--- config.mk ---
export PLATFORM = asap7
export DESIGN_NAME = mcu_debug_engine
export DESIGN_NICKNAME = d
export VERILOG_FILES = /design/src/rtl/mcu_debug_engine.sv
export SDC_FILE = /design/constraint.sdc
export NUM_CORES = 1
export LEC_CHECK = 0
export BUFFER_PORTS_ARGS = -buffer_cell BUFx4_ASAP7_75t_R
export CAP_MARGIN = 20
export CORE_MARGIN = 0.5
export CORE_UTILIZATION = 60
export CORNER = TC
export CTS_BUF_LIST = BUFx16f_ASAP7_75t_R
export DETAILED_ROUTE_END_ITERATION = 6
export GPL_ROUTABILITY_DRIVEN = 0
export HOLD_SLACK_MARGIN = 15.0
export PLACE_DENSITY = 0.85
export REMOVE_ABC_BUFFERS = 1
export SLEW_MARGIN = 10
export SYNTH_ARGS = -nofsm -noshare
export SYNTH_HDL_FRONTEND = slang
export SYNTH_SLANG_ARGS = --single-unit
--- constraint.sdc ---
# times in ps, capacitances in fF
create_clock -name clk -period 1030 [get_ports clk]
set_input_delay 51.5 -clock clk [delete_from_list [all_inputs] [get_ports clk]]
set_output_delay 51.5 -clock clk [all_outputs]
set_load 3 [all_outputs]
--- src/rtl/mcu_debug_engine.sv ---
// -----------------------------------------------------------------------------
// mcu_debug_engine
// Debug command engine between the serial front end and the target MCU.
// Accepts one decoded command at a time (valid/ready), drives one-cycle MCU
// strobes, waits for completion with a timeout and returns one response per
// command. Adds hardware PC breakpoints, single-step and status read.
//
// Ports
//   clk, reset                 clock, synchronous active-low reset
//   cmd_valid/cmd_ready        command handshake; cmd_op/cmd_addr/cmd_data payload
//   rsp_valid/rsp_ready        response handshake; rsp_data/rsp_err payload
//   pc, mcu_busy, d_rd,        MCU status: program counter, request in progress,
//   mcu_error                  read data and access-failure flag
//   d_in, addr                 request data / address, latched at accept
//   pause, resume, mcu_reset,  one-cycle MCU strobes
//   reg_rd, reg_wr, mem_rd,
//   mem_wr
//   mem_rw_byte                byte-granular qualifier for mem_rd/mem_wr
//   out_valid                  high in every strobe cycle
//   halted                     MCU held paused by the debugger
// -----------------------------------------------------------------------------
module mcu_debug_engine #(
    parameter int DW      = 32,
    parameter int AW      = 32,
    parameter int NUM_BP  = 4,
    parameter int TIMEOUT = 1024
) (
    input  logic          clk,
    input  logic          reset,
    input  logic          cmd_valid,
    output logic          cmd_ready,
    input  logic [3:0]    cmd_op,
    input  logic [AW-1:0] cmd_addr,
    input  logic [DW-1:0] cmd_data,
    output logic          rsp_valid,
    input  logic          rsp_ready,
    output logic [DW-1:0] rsp_data,
    output logic          rsp_err,
    input  logic [AW-1:0] pc,
    input  logic          mcu_busy,
    input  logic [DW-1:0] d_rd,
    input  logic          mcu_error,
    output logic [DW-1:0] d_in,
    output logic [AW-1:0] addr,
    output logic          pause,
    output logic          resume,
    output logic          mcu_reset,
    output logic          reg_rd,
    output logic          reg_wr,
    output logic          mem_rd,
    output logic          mem_wr,
    output logic          mem_rw_byte,
    output logic          out_valid,
    output logic          halted
);

    localparam int SLOT_W = (NUM_BP > 1) ? $clog2(NUM_BP) : 1;
    localparam int CNT_W  = $clog2(TIMEOUT);

    localparam logic [3:0] OP_PAUSE  = 4'h1, OP_RESUME = 4'h2, OP_RESET  = 4'h3;
    localparam logic [3:0] OP_MEM_RD = 4'h4, OP_MEM_WR = 4'h5, OP_REG_RD = 4'h6;
    localparam logic [3:0] OP_REG_WR = 4'h7, OP_MRD_B  = 4'h8, OP_MWR_B  = 4'h9;
    localparam logic [3:0] OP_BP_SET = 4'hA, OP_BP_CLR = 4'hB, OP_STEP   = 4'hC;
    localparam logic [3:0] OP_STATUS = 4'hD;

    typedef enum logic [1:0] {
        ST_IDLE  = 2'd0,
        ST_ISSUE = 2'd1,
        ST_WAIT  = 2'd2,
        ST_RESP  = 2'd3
    } state_t;

    // Ops that need the MCU halted (memory/register access and single-step).
    function automatic logic needs_halt(input logic [3:0] op);
        return ((op >= OP_MEM_RD) && (op <= OP_MWR_B)) || (op == OP_STEP);
    endfunction

    // Ops that go out to the MCU through ISSUE/WAIT.
    function automatic logic is_remote(input logic [3:0] op);
        return ((op >= OP_PAUSE) && (op <= OP_MWR_B)) || (op == OP_STEP);
    endfunction

    function automatic logic is_read(input logic [3:0] op);
        return (op == OP_MEM_RD) || (op == OP_REG_RD) || (op == OP_MRD_B);
    endfunction

    state_t            state_r, state_nxt_s;
    logic [3:0]        op_r;
    logic [AW-1:0]     bp_pc_r [NUM_BP];
    logic [NUM_BP-1:0] bp_en_r, bp_match_s;
    logic [AW-1:0]     skip_pc_r, pc0_r;
    logic              skip_vld_r;
    logic [CNT_W-1:0]  wait_cnt_r;
    logic [DW-1:0]     status_s;
    logic [SLOT_W-1:0] slot_s;
    logic              accept_s, reject_s, local_s, issue_s, slot_ok_s;
    logic              step_op_s, wait_done_s, wait_tmo_s, wait_end_s, step_end_s;
    logic              step_busy_s, resume_issue_s, bp_hit_s;

    logic              pause_r, resume_r, mcu_reset_r, reg_rd_r, reg_wr_r;
    logic              mem_rd_r, mem_wr_r, mem_rw_byte_r, out_valid_r, halted_r;
    logic              rsp_valid_r, rsp_err_r;
    logic [DW-1:0]     rsp_data_r, d_in_r;
    logic [AW-1:0]     addr_r;
    logic              pause_nxt, resume_nxt, mcu_reset_nxt, reg_rd_nxt, reg_wr_nxt;
    logic              mem_rd_nxt, mem_wr_nxt, mem_rw_byte_nxt, out_valid_nxt, halted_nxt;
    logic              rsp_valid_nxt, rsp_err_nxt;
    logic [DW-1:0]     rsp_data_nxt;

    // cmd_ready is a pure decode of state registers so it reads 1 straight out of reset.
    assign cmd_ready   = (state_r == ST_IDLE) && !rsp_valid_r;
    assign pause       = pause_r;
    assign resume      = resume_r;
    assign mcu_reset   = mcu_reset_r;
    assign reg_rd      = reg_rd_r;
    assign reg_wr      = reg_wr_r;
    assign mem_rd      = mem_rd_r;
    assign mem_wr      = mem_wr_r;
    assign mem_rw_byte = mem_rw_byte_r;
    assign out_valid   = out_valid_r;
    assign halted      = halted_r;
    assign rsp_valid   = rsp_valid_r;
    assign rsp_data    = rsp_data_r;
    assign rsp_err     = rsp_err_r;
    assign d_in        = d_in_r;
    assign addr        = addr_r;

    assign accept_s    = cmd_valid && cmd_ready;
    assign slot_s      = cmd_data[SLOT_W-1:0];
    assign slot_ok_s   = (32'(slot_s) < 32'(NUM_BP));
    assign reject_s    = needs_halt(cmd_op) && !halted_r;
    assign local_s     = !is_remote(cmd_op) || reject_s;
    assign issue_s     = accept_s && !local_s;
    assign step_op_s   = (op_r == OP_STEP);
    // A step completes on PC movement, everything else on the MCU dropping busy.
    assign wait_done_s = step_op_s ? (pc != pc0_r) : !mcu_busy;
    assign wait_tmo_s  = !wait_done_s && (wait_cnt_r == CNT_W'(TIMEOUT - 1));
    assign wait_end_s  = (state_r == ST_WAIT) && (wait_done_s || wait_tmo_s);
    assign step_end_s  = wait_end_s && step_op_s;
    assign step_busy_s = ((state_r == ST_ISSUE) || (state_r == ST_WAIT)) && step_op_s;
    assign resume_issue_s = (state_r == ST_ISSUE) && ((op_r == OP_RESUME) || (op_r == OP_STEP));
    // skip_pc masks the breakpoint we just resumed from until the PC moves off it.
    assign bp_hit_s    = !halted_r && !step_busy_s && !resume_issue_s && (|bp_match_s) &&
                         !(skip_vld_r && (pc == skip_pc_r));

    // Per-slot breakpoint compare against the live PC.
    always_comb begin
        bp_match_s = '0;
        for (int i = 0; i < NUM_BP; i++) begin
            bp_match_s[i] = bp_en_r[i] && (bp_pc_r[i] == pc);
        end
    end

    // Status word: halted in bit 0, enable mask above it.
    always_comb begin
        status_s = '0;
        status_s[0] = halted_r;
        status_s[NUM_BP:1] = bp_en_r;
    end

    // FSM state register.
    always_ff @(posedge clk) begin
        if (!reset) begin
            state_r <= ST_IDLE;
        end else begin
            state_r <= state_nxt_s;
        end
    end

    // FSM next-state logic.
    always_comb begin
        state_nxt_s = state_r;
        case (state_r)
            ST_IDLE: begin
                if (accept_s) begin
                    state_nxt_s = local_s ? ST_RESP : ST_ISSUE;
                end else begin
                    state_nxt_s = ST_IDLE;
                end
            end
            ST_ISSUE: state_nxt_s = ST_WAIT;
            ST_WAIT: begin
                if (wait_end_s) begin
                    state_nxt_s = ST_RESP;
                end else begin
                    state_nxt_s = ST_WAIT;
                end
            end
            ST_RESP: begin
                if (rsp_ready) begin
                    state_nxt_s = ST_IDLE;
                end else begin
                    state_nxt_s = ST_RESP;
                end
            end
            default: state_nxt_s = ST_IDLE;
        endcase
    end

    // FSM output logic: next values of every registered output.
    always_comb begin
        pause_nxt     = 1'b0;
        resume_nxt    = 1'b0;
        mcu_reset_nxt = 1'b0;
        reg_rd_nxt    = 1'b0;
        reg_wr_nxt    = 1'b0;
        mem_rd_nxt    = 1'b0;
        mem_wr_nxt    = 1'b0;
        rsp_valid_nxt = 1'b0;
        rsp_data_nxt  = '0;
        rsp_err_nxt   = 1'b0;
        if (issue_s) begin
            case (cmd_op)
                OP_PAUSE:             pause_nxt     = 1'b1;
                OP_RESUME, OP_STEP:   resume_nxt    = 1'b1;
                OP_RESET:             mcu_reset_nxt = 1'b1;
                OP_MEM_RD, OP_MRD_B:  mem_rd_nxt    = 1'b1;
                OP_MEM_WR, OP_MWR_B:  mem_wr_nxt    = 1'b1;
                OP_REG_RD:            reg_rd_nxt    = 1'b1;
                OP_REG_WR:            reg_wr_nxt    = 1'b1;
                default:              pause_nxt     = 1'b0;
            endcase
            mem_rw_byte_nxt = (cmd_op == OP_MRD_B) || (cmd_op == OP_MWR_B);
        end else begin
            mem_rw_byte_nxt = 1'b0;
        end
        // Breakpoint hits and step completion re-pause the MCU.
        pause_nxt = pause_nxt | bp_hit_s | step_end_s;
        out_valid_nxt = pause_nxt | resume_nxt | mcu_reset_nxt | reg_rd_nxt |
                        reg_wr_nxt | mem_rd_nxt | mem_wr_nxt;

        case (state_r)
            ST_IDLE: begin
                if (accept_s && local_s) begin
                    rsp_valid_nxt = 1'b1;
                    if (reject_s || (cmd_op >= 4'hE)) begin
                        rsp_err_nxt = 1'b1;
                    end else if ((cmd_op == OP_BP_SET) || (cmd_op == OP_BP_CLR)) begin
                        rsp_err_nxt = !slot_ok_s;
                    end else begin
                        rsp_err_nxt = 1'b0;
                    end
                    rsp_data_nxt = ((cmd_op == OP_STATUS) && !reject_s) ? status_s : '0;
                end else begin
                    rsp_valid_nxt = 1'b0;
                end
            end
            ST_WAIT: begin
                if (wait_end_s) begin
                    rsp_valid_nxt = 1'b1;
                    if (wait_tmo_s) begin
                        rsp_err_nxt = 1'b1;
                    end else if (step_op_s) begin
                        rsp_data_nxt = DW'(pc);
                    end else begin
                        rsp_data_nxt = is_read(op_r) ? d_rd : '0;
                        rsp_err_nxt  = mcu_error;
                    end
                end else begin
                    rsp_valid_nxt = 1'b0;
                end
            end
            ST_RESP: begin
                if (rsp_ready) begin
                    rsp_valid_nxt = 1'b0;
                end else begin
                    rsp_valid_nxt = rsp_valid_r;
                    rsp_data_nxt  = rsp_data_r;
                    rsp_err_nxt   = rsp_err_r;
                end
            end
            default: rsp_valid_nxt = 1'b0;
        endcase

        // Run-control changes take effect at the end of the ISSUE cycle.
        if (state_r == ST_ISSUE) begin
            case (op_r)
                OP_PAUSE:                     halted_nxt = 1'b1;
                OP_RESUME, OP_RESET, OP_STEP: halted_nxt = 1'b0;
                default:                      halted_nxt = halted_r;
            endcase
        end else if (step_end_s) begin
            halted_nxt = 1'b1;
        end else begin
            halted_nxt = halted_r;
        end
        halted_nxt = halted_nxt | bp_hit_s;
    end

    // Command latches, breakpoint table, skip/step tracking and output registers.
    always_ff @(posedge clk) begin
        if (!reset) begin
            op_r          <= 4'h0;
            bp_en_r       <= '0;
            for (int i = 0; i < NUM_BP; i++) begin
                bp_pc_r[i] <= '0;
            end
            skip_pc_r     <= '0;
            skip_vld_r    <= 1'b0;
            pc0_r         <= '0;
            wait_cnt_r    <= '0;
            pause_r       <= 1'b0;
            resume_r      <= 1'b0;
            mcu_reset_r   <= 1'b0;
            reg_rd_r      <= 1'b0;
            reg_wr_r      <= 1'b0;
            mem_rd_r      <= 1'b0;
            mem_wr_r      <= 1'b0;
            mem_rw_byte_r <= 1'b0;
            out_valid_r   <= 1'b0;
            halted_r      <= 1'b0;
            rsp_valid_r   <= 1'b0;
            rsp_data_r    <= '0;
            rsp_err_r     <= 1'b0;
            d_in_r        <= '0;
            addr_r        <= '0;
        end else begin
            if (accept_s) begin
                op_r   <= cmd_op;
                addr_r <= cmd_addr;
                d_in_r <= cmd_data;
                if ((cmd_op == OP_BP_SET) && slot_ok_s) begin
                    bp_pc_r[slot_s] <= cmd_addr;
                    bp_en_r[slot_s] <= 1'b1;
                end
                if ((cmd_op == OP_BP_CLR) && slot_ok_s) begin
                    bp_en_r[slot_s] <= 1'b0;
                end
            end
            if (resume_issue_s) begin
                skip_pc_r  <= pc;
                skip_vld_r <= 1'b1;
                pc0_r      <= pc;
            end else if (skip_vld_r && (pc != skip_pc_r)) begin
                skip_vld_r <= 1'b0;
            end
            wait_cnt_r    <= (state_r == ST_WAIT) ? (wait_cnt_r + CNT_W'(1)) : '0;
            pause_r       <= pause_nxt;
            resume_r      <= resume_nxt;
            mcu_reset_r   <= mcu_reset_nxt;
            reg_rd_r      <= reg_rd_nxt;
            reg_wr_r      <= reg_wr_nxt;
            mem_rd_r      <= mem_rd_nxt;
            mem_wr_r      <= mem_wr_nxt;
            mem_rw_byte_r <= mem_rw_byte_nxt;
            out_valid_r   <= out_valid_nxt;
            halted_r      <= halted_nxt;
            rsp_valid_r   <= rsp_valid_nxt;
            rsp_data_r    <= rsp_data_nxt;
            rsp_err_r     <= rsp_err_nxt;
        end
    end

endmodule

======== Yosys cells after proc, flatten, opt, wreduce, memory -nomap -nowiden ========
Memories as Yosys holds them, arrays and structs flattened.
Index checks and enable logic that the tools add are counted.
operators by class
  bitwise logic cells ..................... 12
  add/subtract/negate cells ............... 1
  reduce and logical (&&, ||, !) cells .... 54
  equality and inequality tests ........... 31
  $lt $le $gt $ge ......................... 6
  muxes and demuxes ....................... 57
operators with widths
  kind                   number
  $mux 32                6
  $eq 32x32->1           5
  $pmux 32 s3            1
  $mux 1                 35
  $eq 4x4->1 const B     8
  $ne 32x32->1           1
  $reduce_or 32->1       1
  $eq 4x3->1 const B     6
  $logic_and 1x1->1      24
  $eq 4x2->1 const B     4
  $mux 4                 4
  $add 10x1->10 const B  1
  $eq 10x10->1 const B   1
  $logic_not 1->1        10
  $logic_or 1x1->1       10
  $mux 5                 2
  $or 1x1->1             9
  $eq 4x1->1 const B     2
  $mux 2                 4
  $pmux 2 s4             1
  $pmux 1 s3             2
  $reduce_or 2->1        3
  $and 4x4->4            1
  $eq 2x2->1 const B     2
  17 further kinds       18
word-level totals
  memories ................................ 1
  bits in registers ....................... 161
  output and inout bits ................... 109
  word-level logic and storage cells ...... 183
  input bits .............................. 138
  memory bits (writable) .................. 128
memory list
  memory   depth  bits a word  read ports  clocked after Yosys merged registers in  wr ports  RTL line  text
  bp_pc_r  4      32           4           0                                        4         89        logic [AW-1:0] bp_pc_r [NUM_BP];

======== Depth between registers and ports, before layout ========
Gate-level depths: netlist of the first run.
  depth after elaboration ................. 16
  gate-level depth with buffers ........... 10
  depth with buffers taken out ............ 7

======== Worst setup path before layout of the first run ========
OpenSTA, ideal clock, no wires.
  path kind ............................... input-to-reg
  start point ............................. input pc[8]
  end point ............................... register rsp_data_r[3] (netlist: rsp_data[3])
  required time ........................... 1023.2 ps
  path slack .............................. 671.3 ps
  buffers on the path ..................... 3
  cell stages on the path ................. 9
  data arrival time ....................... 351.9 ps
  cell sequence ........................... BUFx2 -> XNOR2x2 -> OR5x1 -> OR4x1 -> OA211x2 -> BUFx6f -> BUFx6f -> AO221x1 -> OA211x2
between the ends
  cells in the longest elaborated chain, start to end .. 8
  elaborated cells between the ends (all ways) .. 9
  classes of those cells .................. eq/ne: 1; mux: 4; reduce/logical: 4
ends and longest elaborated chain
  what                  RTL line  text
  start, declared       39        input logic [AW-1:0] pc,
  $ne 32x32->1 (*)      -
  $mux 1 (*)            136       assign wait_done_s = step_op_s ? (pc != pc0_r) : !mcu_busy;
  $logic_not 1->1       137       assign wait_tmo_s = !wait_done_s && (wait_cnt_r == CNT_W'(TIMEOUT - 1));
  $logic_and 1x1->1     137
  $logic_or 1x1->1      138       assign wait_end_s = (state_r == ST_WAIT) && (wait_done_s || wait_tmo_s);
  $logic_and 1x1->1     138
  $mux 32 (*)           249       if (wait_end_s) begin
  $pmux 32 s3 (*)       232       case (state_r)
  end signal, assigned  349       rsp_data_r <= rsp_data_nxt;
  end, declared         103       logic [DW-1:0] rsp_data_r, d_in_r;
Every way passes the cells marked *; elsewhere a longest branch is shown, timed or not.
A chain may end at the register's enable or synchronous reset.

==> reports/results.tsv, run 1 <==
stage	metric	value	unit
power_and_ir_drop	p_int	0.568	mW
synthesis	synth_seq_cells	289	
sta	setup-violations-final	0	
setup_path	endpoint_kind	flop	
clock_tree	cts_setup_buffers	0	
floorplan	fp.dieH	19.3	um
min_path	hold_path.class	in2reg	
sta	rsz0062_at_grt	no	
routing	first_iter_violations	457	
finish	nets	1736	
finish	layout-drive-gt1-share	45.8	%
clock_tree	cts_htree_levels	1	
sta	clock_skew	8.48	ps
sta	timing.hold.ws	18.5	ps
sta	setup_slack	531	ps
place	dp_slack	472	ps
sta	drv_slew	0	
routing	wl_m2	1540	um
place	hpwl	2960	um
synthesis	yosys.area_share.simple	18.2	%
floorplan	initial_core_util	61.0	%
floorplan	row_count	67	
routing	wl_per_cell	2.51	um
setup_path	rrSetupSlack	531	ps
synthesis	yosysTopAreaCellShare	42.0	%
routing	drc	0	
power_and_ir_drop	netSwitchingPower	0.199	mW
floorplan	core	329	um^2
sta	fin_crit	499	ps
run_status	status	finished, final reports clean	
finish	area_growth	13.1	%
routing	m3_wirelength	2140	um
global_routing	grt_pass1_wl	6660	um
global_routing	grtUsageTotal	13.9	%
synthesis	synth_fa_ha_area_share	0	%
setup_path	cp-start-kind	flop	
synthesis	synth.yosys.seq_area_share	42.0	%
synthesis	syn_inst	1454	
synthesis	synth_compound_area_share	23.2	%
power_and_ir_drop	power_frac_clock	32.4	%
sta	hold_viol	0	
clock_tree	clk_path_buf_depth	3	
synthesis	yosysWarnings	1	
synthesis	synth.top_cells.by_area	DFFHQNx1 (42%), OA211x2 (14%), NAND2x1 (7.9%)	
synthesis	synth_xor_xnor_area_share	8.19	%
finish	fillers	1583	
routing	drt_pass1_iterations	4	
power_and_ir_drop	power_frac_comb	19.4	%
synthesis	synth.distinct_cells	34	
setup_path	worstSetupPathType	reg2reg	
sta	fin_crit_sh	48.5	%
clock_tree	cts_tree	done	
synthesis	syn_avg_cell_area	0.138	um^2
routing	postRouteAntennaNets	0	
sta	tns	0	ps
power_and_ir_drop	vdd_drop_max	0.00132	V
routing	wl	4370	um
clock_tree	cts_root_buf	BUFx16f	
place	io_buffer_count	246	
finish	antenna_cells	0	
sta	relSlewSlack	11.5	%
floorplan	die_x	19.3	um
power_and_ir_drop	power_frac_seq	48.2	%
global_routing	grt_pass1_vias	12900	
floorplan	die_area	372	um^2
global_routing	grt_max_degree	115	
synthesis	yosys.area.top_type	DFFHQNx1	
synthesis	synth_comb_area_leader	compound AO/OA/AOI/OAI gates	
power_and_ir_drop	sw_frac_of_total	25.9	%
setup_path	crit_fanout	66	
setup_path	critPathRequiredTime	1087	ps
power_and_ir_drop	p_leak	218	nW
sta	clock.fmax	2000	MHz
clock_tree	cts.repair.resized	0	
synthesis	synth.cell_area	201	um^2
clock_tree	cts.sinks	289	
floorplan	io_pins	247	
routing	m4_wirelength	573	um
global_routing	overflow	0	
job	drv_cap	0	
power_and_ir_drop	power_density	3380	nW/um^2
routing	num_vias	14400	
clock_tree	path_clk_slew	16	ps
sta	worst_pin_slew	283	ps
clock_tree	clock_latency	72	ps
routing	viasPerCell	8.24	
setup_path	cp.arrival	556	ps
clock_tree	cts_buffers	17	
[path summary, 6_finish.rpt]
kind	start	end	depth (start not counted)
setup / recovery	state_r[0]	bp_pc_r[2][8]	10
hold reg to reg	bp_en_r[2]	bp_en_r[2]	1
setup reg to reg	state_r[0]	bp_pc_r[2][8]	10
hold / removal	cmd_op[3]	mem_rw_byte	2
[timing repair]
item,in CTS,in global routing
hold buffers,3,0
endpoints found under the hold margin,2,0
endpoints found under the setup margin,0,0
[critical path, stage by stage, from the launching register on]
cell and delay (ps):
DFFHQNx1 79, AND3x1 44, NAND2x1 12, BUFx3 44
OR5x1 71, OR3x1 49, BUFx10 37, BUFx6f 28
BUFx3 51, NAND2x1 24, OA211x2 29
[layer usage]
layer / global-route usage (%) / share of wire (%) / up-vias
M7: 0 / 0 / -
M6: 0 / 0 / 0
M5: 2.30 / 2.7 / 0
M4: 2.41 / 13 / 151
M3: 28.5 / 49 / 1140
M2: 34.5 / 35 / 7745
M1: - / - / 5321
[logic make-up (layout without fill, tap and decap cells)]
kind of cell    Yosys count  count (layout)
compound gates          389             389
xor+xnor                101             101
buf+inv                 270             424
flops                   289             289
simple gates            405             405
[cells in the mapped netlist]
cell and instances:
AND2x2 39, XNOR2x2 51, AND5x1 7, DFFHQNx1 289
OR4x1 21, OR3x1 14, AOI211x1 5, AO32x1 32
XOR2x2 34, OR5x1 13, AO221x1 13, NAND2x1 181
OAI22x1 12, INVx1 135, OR2x2 67, OA222x2 1
OA22x2 5, OA21x2 11, AO22x1 36, AND3x1 28
AOI22x1 5, BUFx6f 8, AOI21x1 2, NOR2x1 23
OA33x2 1, XNOR2x1 16, OAI21x1 3, BUFx3 13
AOI221x1 1, BUFx4f 8, OA211x2 242, BUFx2 106
AND4x1 12, AO21x1 20
[layout make-up]
| type | instances | area [um^2] | area share (%) |
|---|---|---|---|
| Timing Repair Buffer | 260 | 26.5 | 11.7 |
| Tap cell | 134 | 3.91 | 1.72 |
| Clock inverter | 10 | 0.831 | 0.366 |
| Inverter | 135 | 5.90 | 2.60 |
| Clock buffer | 19 | 6.09 | 2.68 |
| Multi-Input combinational cell | 895 | 99.6 | 43.9 |
| Sequential cell | 289 | 84.3 | 37.1 |
[cells in the final DEF (no fill, tap or decap), types with 28 or more instances in the layout]
master,netlist,layout
AO32x1,32,32
DFFHQNx1,289,289
BUFx4,0,246
AND2x2,39,39
XNOR2x2,51,51
INVx1,135,138
AND3x1,28,28
XOR2x2,34,34
NAND2x1,181,181
OR2x2,67,67
AO22x1,36,36
OA211x2,242,242
[through the flow]
| step | std cells | utilization, % | area [um^2] | power (mW) |
|---|---|---|---|---|
| 5_1_grt | 1742 | 69.0 | 227 | 0.782 |
| 6_report | 1742 | 69.0 | 227 | 0.767 |
| 4_1_cts | 1740 | 68.9 | 227 | 0.767 |
| 2_1_floorplan | 1319 | - | 190 | 0.468 |
| 3_3_place_gp | 1708 | 66.7 | 220 | 0.527 |
| 3_5_place_dp | 1708 | 66.7 | 220 | 0.528 |
[sequential cells by signal (all words and copies together), names as in the netlist, 2 cells and up]
name        flops
state_r         2
bp_en_r         4
d_in           32
addr           32
pc0_r          32
op_r            4
rsp_data       32
bp_pc_r       128
wait_cnt_r     10
[power by group through the flow]
stage / clock network, mW / logic [mW] / registers, mW
6_report: 0.249 / 0.149 / 0.369
5_1_grt: 0.258 / 0.154 / 0.370
4_1_cts: 0.249 / 0.148 / 0.370
3_5_place_dp: 0 / 0.148 / 0.381
3_3_place_gp: 0 / 0.147 / 0.381
2_1_floorplan: 0 / 0.0888 / 0.379
Note: power is estimated with default switching activity, not from simulation.
==> run 2, diff against run 1 <==
CORE_UTILIZATION = 58   (was 60)
PLACE_DENSITY = 0.83   (was 0.85)
clock period = 465 ps   (was 1030 ps; I/O delays follow)
==> run 2 against run 1 <==
Utilization is 0.95 points higher. Die area is 3.3% higher. Sequential power is 120% higher. Maximum frequency is 29% higher. Power is 120% higher. Final area is 4.7% higher. Flip-flop and latch count stayed put. Largest cell class unchanged. Largest power group unchanged. Highest routed layer unchanged.
==> reports/results.tsv, run 2 (synthesis gave the netlist of run 1 again) <==
stage	metric	value	unit	change
finish	largest_reg_flops	128		unchanged
sta	drv_slew	0		unchanged
routing	drt_pass1_iterations	6		was 4
sta	fin_crit	388	ps	was 499 ps
setup_path	path_buf_inv	1		was 4
finish	nets	1878		was 1736
routing	highest_layer	M5		unchanged
finish	multi_input_area	99.6	um^2	unchanged
setup_path	critPathRequiredTime	520	ps	was 1087 ps
clock_tree	cts.repair.resized	0		unchanged
floorplan	core	340	um^2	was 329 um^2
clock_tree	cts_buffers	17		unchanged
setup_path	worstSetupPathType	reg2reg		unchanged
finish	regArea	84.3	um^2	unchanged
setup_path	cp.arrival	443	ps	was 556 ps
finish	fillers	1572		was 1583
sta	setup-violations-final	0		unchanged
floorplan	io_pins	247		unchanged
clock_tree	cts_htree_levels	1		unchanged
clock_tree	path_clk_slew	16	ps	about the same
clock_tree	clk_path_buf_depth	3		unchanged
run_status	status	finished, final reports clean		unchanged
finish	layout-drive-gt1-share	50.3	%	was 45.8%
sta	rsz0062_at_grt	no		unchanged
setup_path	cp-start-kind	flop		unchanged
routing	m4_wirelength	560	um	was 573 um
floorplan	fp.dieH	19.6	um	was 19.3 um
floorplan	row_count	68		was 67
place	io_buffer_count	246		unchanged
routing	wl_m2	1660	um	was 1540 um
global_routing	overflow	0		unchanged
clock_tree	cts_setup_buffers	0		unchanged
finish	regMostFlops	bp_pc_r		unchanged
job	drv_cap	0		unchanged
setup_path	worst_path_largest_cell_delay	78	ps	was 79 ps
sta	hold_viol	0		unchanged
setup_path	endpoint_kind	flop		unchanged
sta	clock.fmax	2580	MHz	was 2000 MHz
routing	postRouteAntennaNets	0		unchanged
clock_tree	cts.sinks	289		unchanged
clock_tree	clock_latency	71	ps	was 72 ps
min_path	hold_path.class	in2reg		unchanged
sta	fin_crit_sh	83.5	%	was 48.5%
finish	fin_util	69.9	%	was 69.0%
routing	wl_per_cell	2.42	um	was 2.51 um
power_and_ir_drop	power_density	7250	nW/um^2	was 3380 nW/um^2
clock_tree	cts_root_buf	BUFx16f		unchanged
setup_path	cp_slowest_cell	DFFHQNx1		unchanged
setup_path	crit_chain	AND3x1, NAND2x1, OR5x1, OR3x1, BUFx6f, NAND2x1, OA211x2		was AND3x1, NAND2x1, BUFx3, OR5x1, OR3x1, BUFx10, BUFx6f, BUFx3, NAND2x1, OA211x2
global_routing	grt_max_degree	80		was 115
routing	viasPerCell	7.96		was 8.24
clock_tree	cts_tree	done		unchanged
power_and_ir_drop	vdd_drop_max	0.00399	V	was 0.00132 V
routing	wl	4560	um	was 4370 um
global_routing	grt_pass1_wl	7050	um	was 6660 um
routing	num_vias	15000		was 14400
floorplan	die_area	384	um^2	was 372 um^2
finish	final_cell_mix	DFFHQNx1 (289), BUFx4 (246), OA211x2 (242)		unchanged
routing	m3_wirelength	2210	um	was 2140 um
global_routing	grt_pass1_vias	13500		was 12900
power_and_ir_drop	p_total	1.72	mW	was 0.767 mW
setup_path	crit_fanout	65		was 66
power_and_ir_drop	p_leak	229	nW	was 218 nW
floorplan	die_x	19.6	um	was 19.3 um
sta	clock_skew	6.99	ps	was 8.48 ps
routing	first_iter_violations	427		was 457
setup_path	critPathTopFamily	simple AND/OR/NAND/NOR gates		unchanged
sta	worst_pin_slew	220	ps	was 283 ps
finish	area_growth	18.5	%	was 13.1%
global_routing	grtUsageTotal	14.0	%	was 13.9%
sta	relSlewSlack	31.4	%	was 11.5%
setup_path	cpMostUsedCell	NAND2x1		
routing	drc	0		unchanged
place	hpwl	3090	um	was 2960 um
finish	final_common_cell	DFFHQNx1		unchanged
finish	antenna_cells	0		unchanged
floorplan	initial_core_util	59.0	%	was 61.0%
-- run 2: changes by cell type in the layout (fill, tap and decap cells not counted), sizes merged --
cell,before,now
BUF,279,421
INV,144,142
-- run 2: through the flow --
stage                     TNS (ps)  instance area, um^2  instances  hold WS, ps  worst slack, ps
after floorplan             -23340                  190       1319         25.3             -177
after global placement           0                  220       1713         58.6             86.2
after detailed placement         0                  220       1713         58.1             82.7
after CTS                        0                  238       1883         15.2             78.3
after global routing             0                  238       1884         17.2             63.2
final                            0                  238       1884         17.7             76.9
-- run 2: what timing repair did --
item,CTS,global route
hold buffers,143,1
hold endpoints to repair,215,1
endpoints found under the setup margin,0,0
-- run 2: cell type report --
| class | instances | area share [%] |
|---|---|---|
| flip-flops and latches | 289 | 35.4 |
| multi-input cells | 895 | 41.9 |
| clock inverters | 8 | 0.356 |
| inverters | 135 | 2.48 |
| well taps | 136 | 1.67 |
| repair buffers | 402 | 15.6 |
| clock buffers | 19 | 2.56 |
-- run 2: worst paths after layout --
check	from	end	slack (ps)	cells past startpoint
worst max-delay path	state_r[0]	bp_pc_r[2][25]	77	7
worst min-delay path	cmd_data[0]	bp_en_r[1]	18	4
worst max register to register	state_r[0]	bp_pc_r[2][25]	77	7
worst min register to register	bp_en_r[2]	bp_en_r[2]	59	1
-- run 2: per-layer routing --
metal,GRT usage [%],vias to the layer above
M7,0,-
M6,0,0
M5,2.55,0
M4,2.62,177
M3,28.2,1180
M2,35.0,8030
M1,-,5607
-- run 2: worst reg2reg max path: stages (launching register included) --
cell      delay [ps]
DFFHQNx1          78
AND3x1            44
NAND2x1           16
OR5x1             59
OR3x1             37
BUFx6f            32
NAND2x1           78
OA211x2           31
-- run 2: power breakdown --
group,leakage [nW],internal [mW],switching [mW]
Clock,10.5,0.290,0.264
Combinational,154,0.187,0.166
Sequential,63.7,0.798,0.0181
Total,229,1.27,0.448
==> run 3, diff against run 2 <==
CORE_UTILIZATION = 52   (was 58)
PLACE_DENSITY = 0.78   (was 0.83)
clock period = 310 ps   (was 465 ps; I/O delays follow)
==> run 3 against run 2 <==
The flow now finishes with violations (negative setup slack). Utilization down 1.3 points. Critical path type unchanged. Critical endpoint is now rsp_data[10]. Worst setup slack got worse by 120 ps. Largest power group unchanged. Clock skew shrank 1.0 ps. Maximum frequency up 11%. Largest cell class unchanged. Clock-buffer cell count fell by 2.
==> reports/results.tsv, run 3 (synthesis gave the netlist of run 1 again) <==
stage	metric	value	unit	change
run_status	status	finished with violations		was finished, final reports clean
run_status	failed_checks	negative setup slack		
power_and_ir_drop	p_int	1.90	mW	was 1.27 mW
setup_path	cp.arrival	412	ps	was 443 ps
sta	tns	-1955	ps	was 0 ps
setup_path	critPathRequiredTime	373	ps	was 520 ps
place	dp.cells	1834		was 1713
finish	fillers	1730		was 1572
sta	fin_crit_sh	112	%	was 83.5%
setup_path	worstSetupPathType	reg2reg		unchanged
clock_tree	path_clk_slew	17	ps	was 16 ps
place	io_buffer_count	246		unchanged
finish	final_common_cell	DFFHQNx1		unchanged
floorplan	initial_core_util	52.7	%	was 59.0%
sta	clock_skew	5.95	ps	was 6.99 ps
power_and_ir_drop	sw_frac_of_total	26.6	%	was 26.0%
routing	first_iter_violations	485		was 427
power_and_ir_drop	vdd_drop_max	0.00560	V	was 0.00399 V
global_routing	grt_max_degree	108		was 80
routing	drc	0		unchanged
finish	area_growth	30.4	%	was 18.5%
power_and_ir_drop	netSwitchingPower	0.690	mW	was 0.448 mW
power_and_ir_drop	power_frac_comb	22.5	%	was 20.5%
global_routing	grtUsageTotal	14.1	%	was 14.0%
sta	relSlewSlack	35.6	%	was 31.4%
routing	highest_layer	M6		was M5
power_and_ir_drop	p_leak	280	nW	was 229 nW
clock_tree	cts_tree	done		unchanged
floorplan	die_area	426	um^2	was 384 um^2
finish	regArea	84.3	um^2	unchanged
power_and_ir_drop	power_frac_seq	47.1	%	was 47.4%
sta	timing.hold.ws	18.6	ps	was 17.7 ps
clock_tree	clk_path_buf_depth	3		unchanged
clock_tree	cts_root_buf	BUFx16f		unchanged
place	hpwl	3420	um	was 3090 um
routing	wl	5390	um	was 4560 um
routing	postRouteAntennaNets	0		unchanged
sta	rsz0062_at_grt	yes		was no
floorplan	row_count	72		was 68
power_and_ir_drop	power_frac_clock	30.4	%	was 32.2%
setup_path	crit_fanout	14		was 65
finish	regMostFlops	bp_pc_r		unchanged
sta	hold_viol	0		unchanged
clock_tree	clock_latency	70	ps	was 71 ps
clock_tree	cts_buffers	17		unchanged
global_routing	overflow	0		unchanged
routing	m3_wirelength	2670	um	was 2210 um
clock_tree	cts_htree_levels	1		unchanged
floorplan	die_x	20.6	um	was 19.6 um
routing	viasPerCell	7.84		was 7.96
finish	fin_cells	2072		was 1884
global_routing	grt_pass1_wl	7800	um	was 7050 um
finish	nets	2057		was 1878
routing	drt_pass1_iterations	4		was 6
floorplan	core	381	um^2	was 340 um^2
finish	multi_input_area	104	um^2	was 99.6 um^2
routing	wl_per_cell	2.60	um	was 2.42 um
floorplan	io_pins	247		unchanged
setup_path	endpoint_kind	flop		unchanged
sta	worst_pin_slew	206	ps	was 220 ps
routing	m4_wirelength	731	um	was 560 um
sta	setup-violations-final	130		was 0
routing	wl_m2	1820	um	was 1660 um
finish	antenna_cells	0		unchanged
power_and_ir_drop	power_density	9900	nW/um^2	was 7250 nW/um^2
min_path	hold_path.class	in2reg		unchanged
finish	layout-drive-gt1-share	58.7	%	was 50.3%
sta	setup_slack	-38.7	ps	was 76.9 ps
global_routing	grt_pass1_vias	14600		was 13500
finish	final_cell_mix	DFFHQNx1 (289), BUFx4 (249), OA211x2 (243)		was DFFHQNx1 (289), BUFx4 (246), OA211x2 (242)
sta	drv_slew	0		unchanged
clock_tree	cts.sinks	289		unchanged
routing	num_vias	16200		was 15000
finish	largest_reg_flops	128		unchanged
sta	fin_crit	349	ps	was 388 ps
job	drv_cap	0		unchanged
finish	fin_util	68.7	%	was 69.9%
floorplan	fp.dieH	20.6	um	was 19.6 um
sta	clock.fmax	2870	MHz	was 2580 MHz
setup_path	cp-start-kind	flop		unchanged
## run 3: changes by cell type in the layout (fill, tap and decap cells not counted), sizes merged
cell / change
INV: +4
OA211: +1
BUF: +176
CKINVDC: -1
## run 3: repair_timing
action | 4_1_cts | 5_1_grt
hold endpoints to repair | 255 | 1
setup endpoints to repair | 140 | 157
hold buffers | 168 | 1
setup buffers | 6 | 14
pin swaps | 17 | 44
gates resized for setup | 50 | 87
gates cloned | 10 | 14
## run 3: worst paths after layout
| path | endpoint | cells past startpoint | startpoint | slack (ps) |
|---|---|---|---|---|
| worst max-delay path | rsp_data[10] | 8 | pc0_r[24] | -39 |
| worst min-delay path | pc0_r[30] | 3 | pc[30] | 19 |
| worst max register to register | rsp_data[10] | 8 | pc0_r[24] | -39 |
| worst min register to register | bp_en_r[2] | 1 | bp_en_r[2] | 59 |
## run 3: critical path, cell delays in order (launching register included)
cell and delay (ps):
DFFHQNx1 59, XNOR2x1 26, OR4x1 39, OR5x1 40
OR4x1 46, OA211x2 48, BUFx6f 27, AO22x1 29
AND2x2 20
## run 3: power by group through the flow
| stage | combinational, mW | sequential [mW] | clock (mW) |
|---|---|---|---|
| CTS | 0.575 | 1.22 | 0.786 |
| floorplan | 0.295 | 1.26 | 0 |
| global route | 0.603 | 1.22 | 0.815 |
| finish | 0.584 | 1.22 | 0.787 |
| detailed placement | 0.533 | 1.26 | 0 |
| global placement | 0.530 | 1.26 | 0 |
## run 3: through the flow
stage	power, mW	worst slack [ps]	area, um^2
3_5_place_dp	1.79	-36.7	232
4_1_cts	2.58	-34.2	254
3_3_place_gp	1.79	-30.6	232
6_report	2.59	-38.7	262
5_1_grt	2.64	-43.5	262
2_1_floorplan	1.56	-332	190
## run 3: cell type report
cell class              count  share of cell area (%)
well taps                 144                    1.60
inverters                 135                    2.26
repair buffers            580                    21.9
clock buffers              17                    2.08
multi-input cells         896                    39.6
clock inverters            11                   0.273
flip-flops and latches    289                    32.2
## run 3: metal layers
metal	GRT usage, %	up-vias
M3	29.1	1384
M5	2.40	2
M4	3.91	184
M6	0	0
M7	0	-
M1	-	5968
M2	33.2	8707
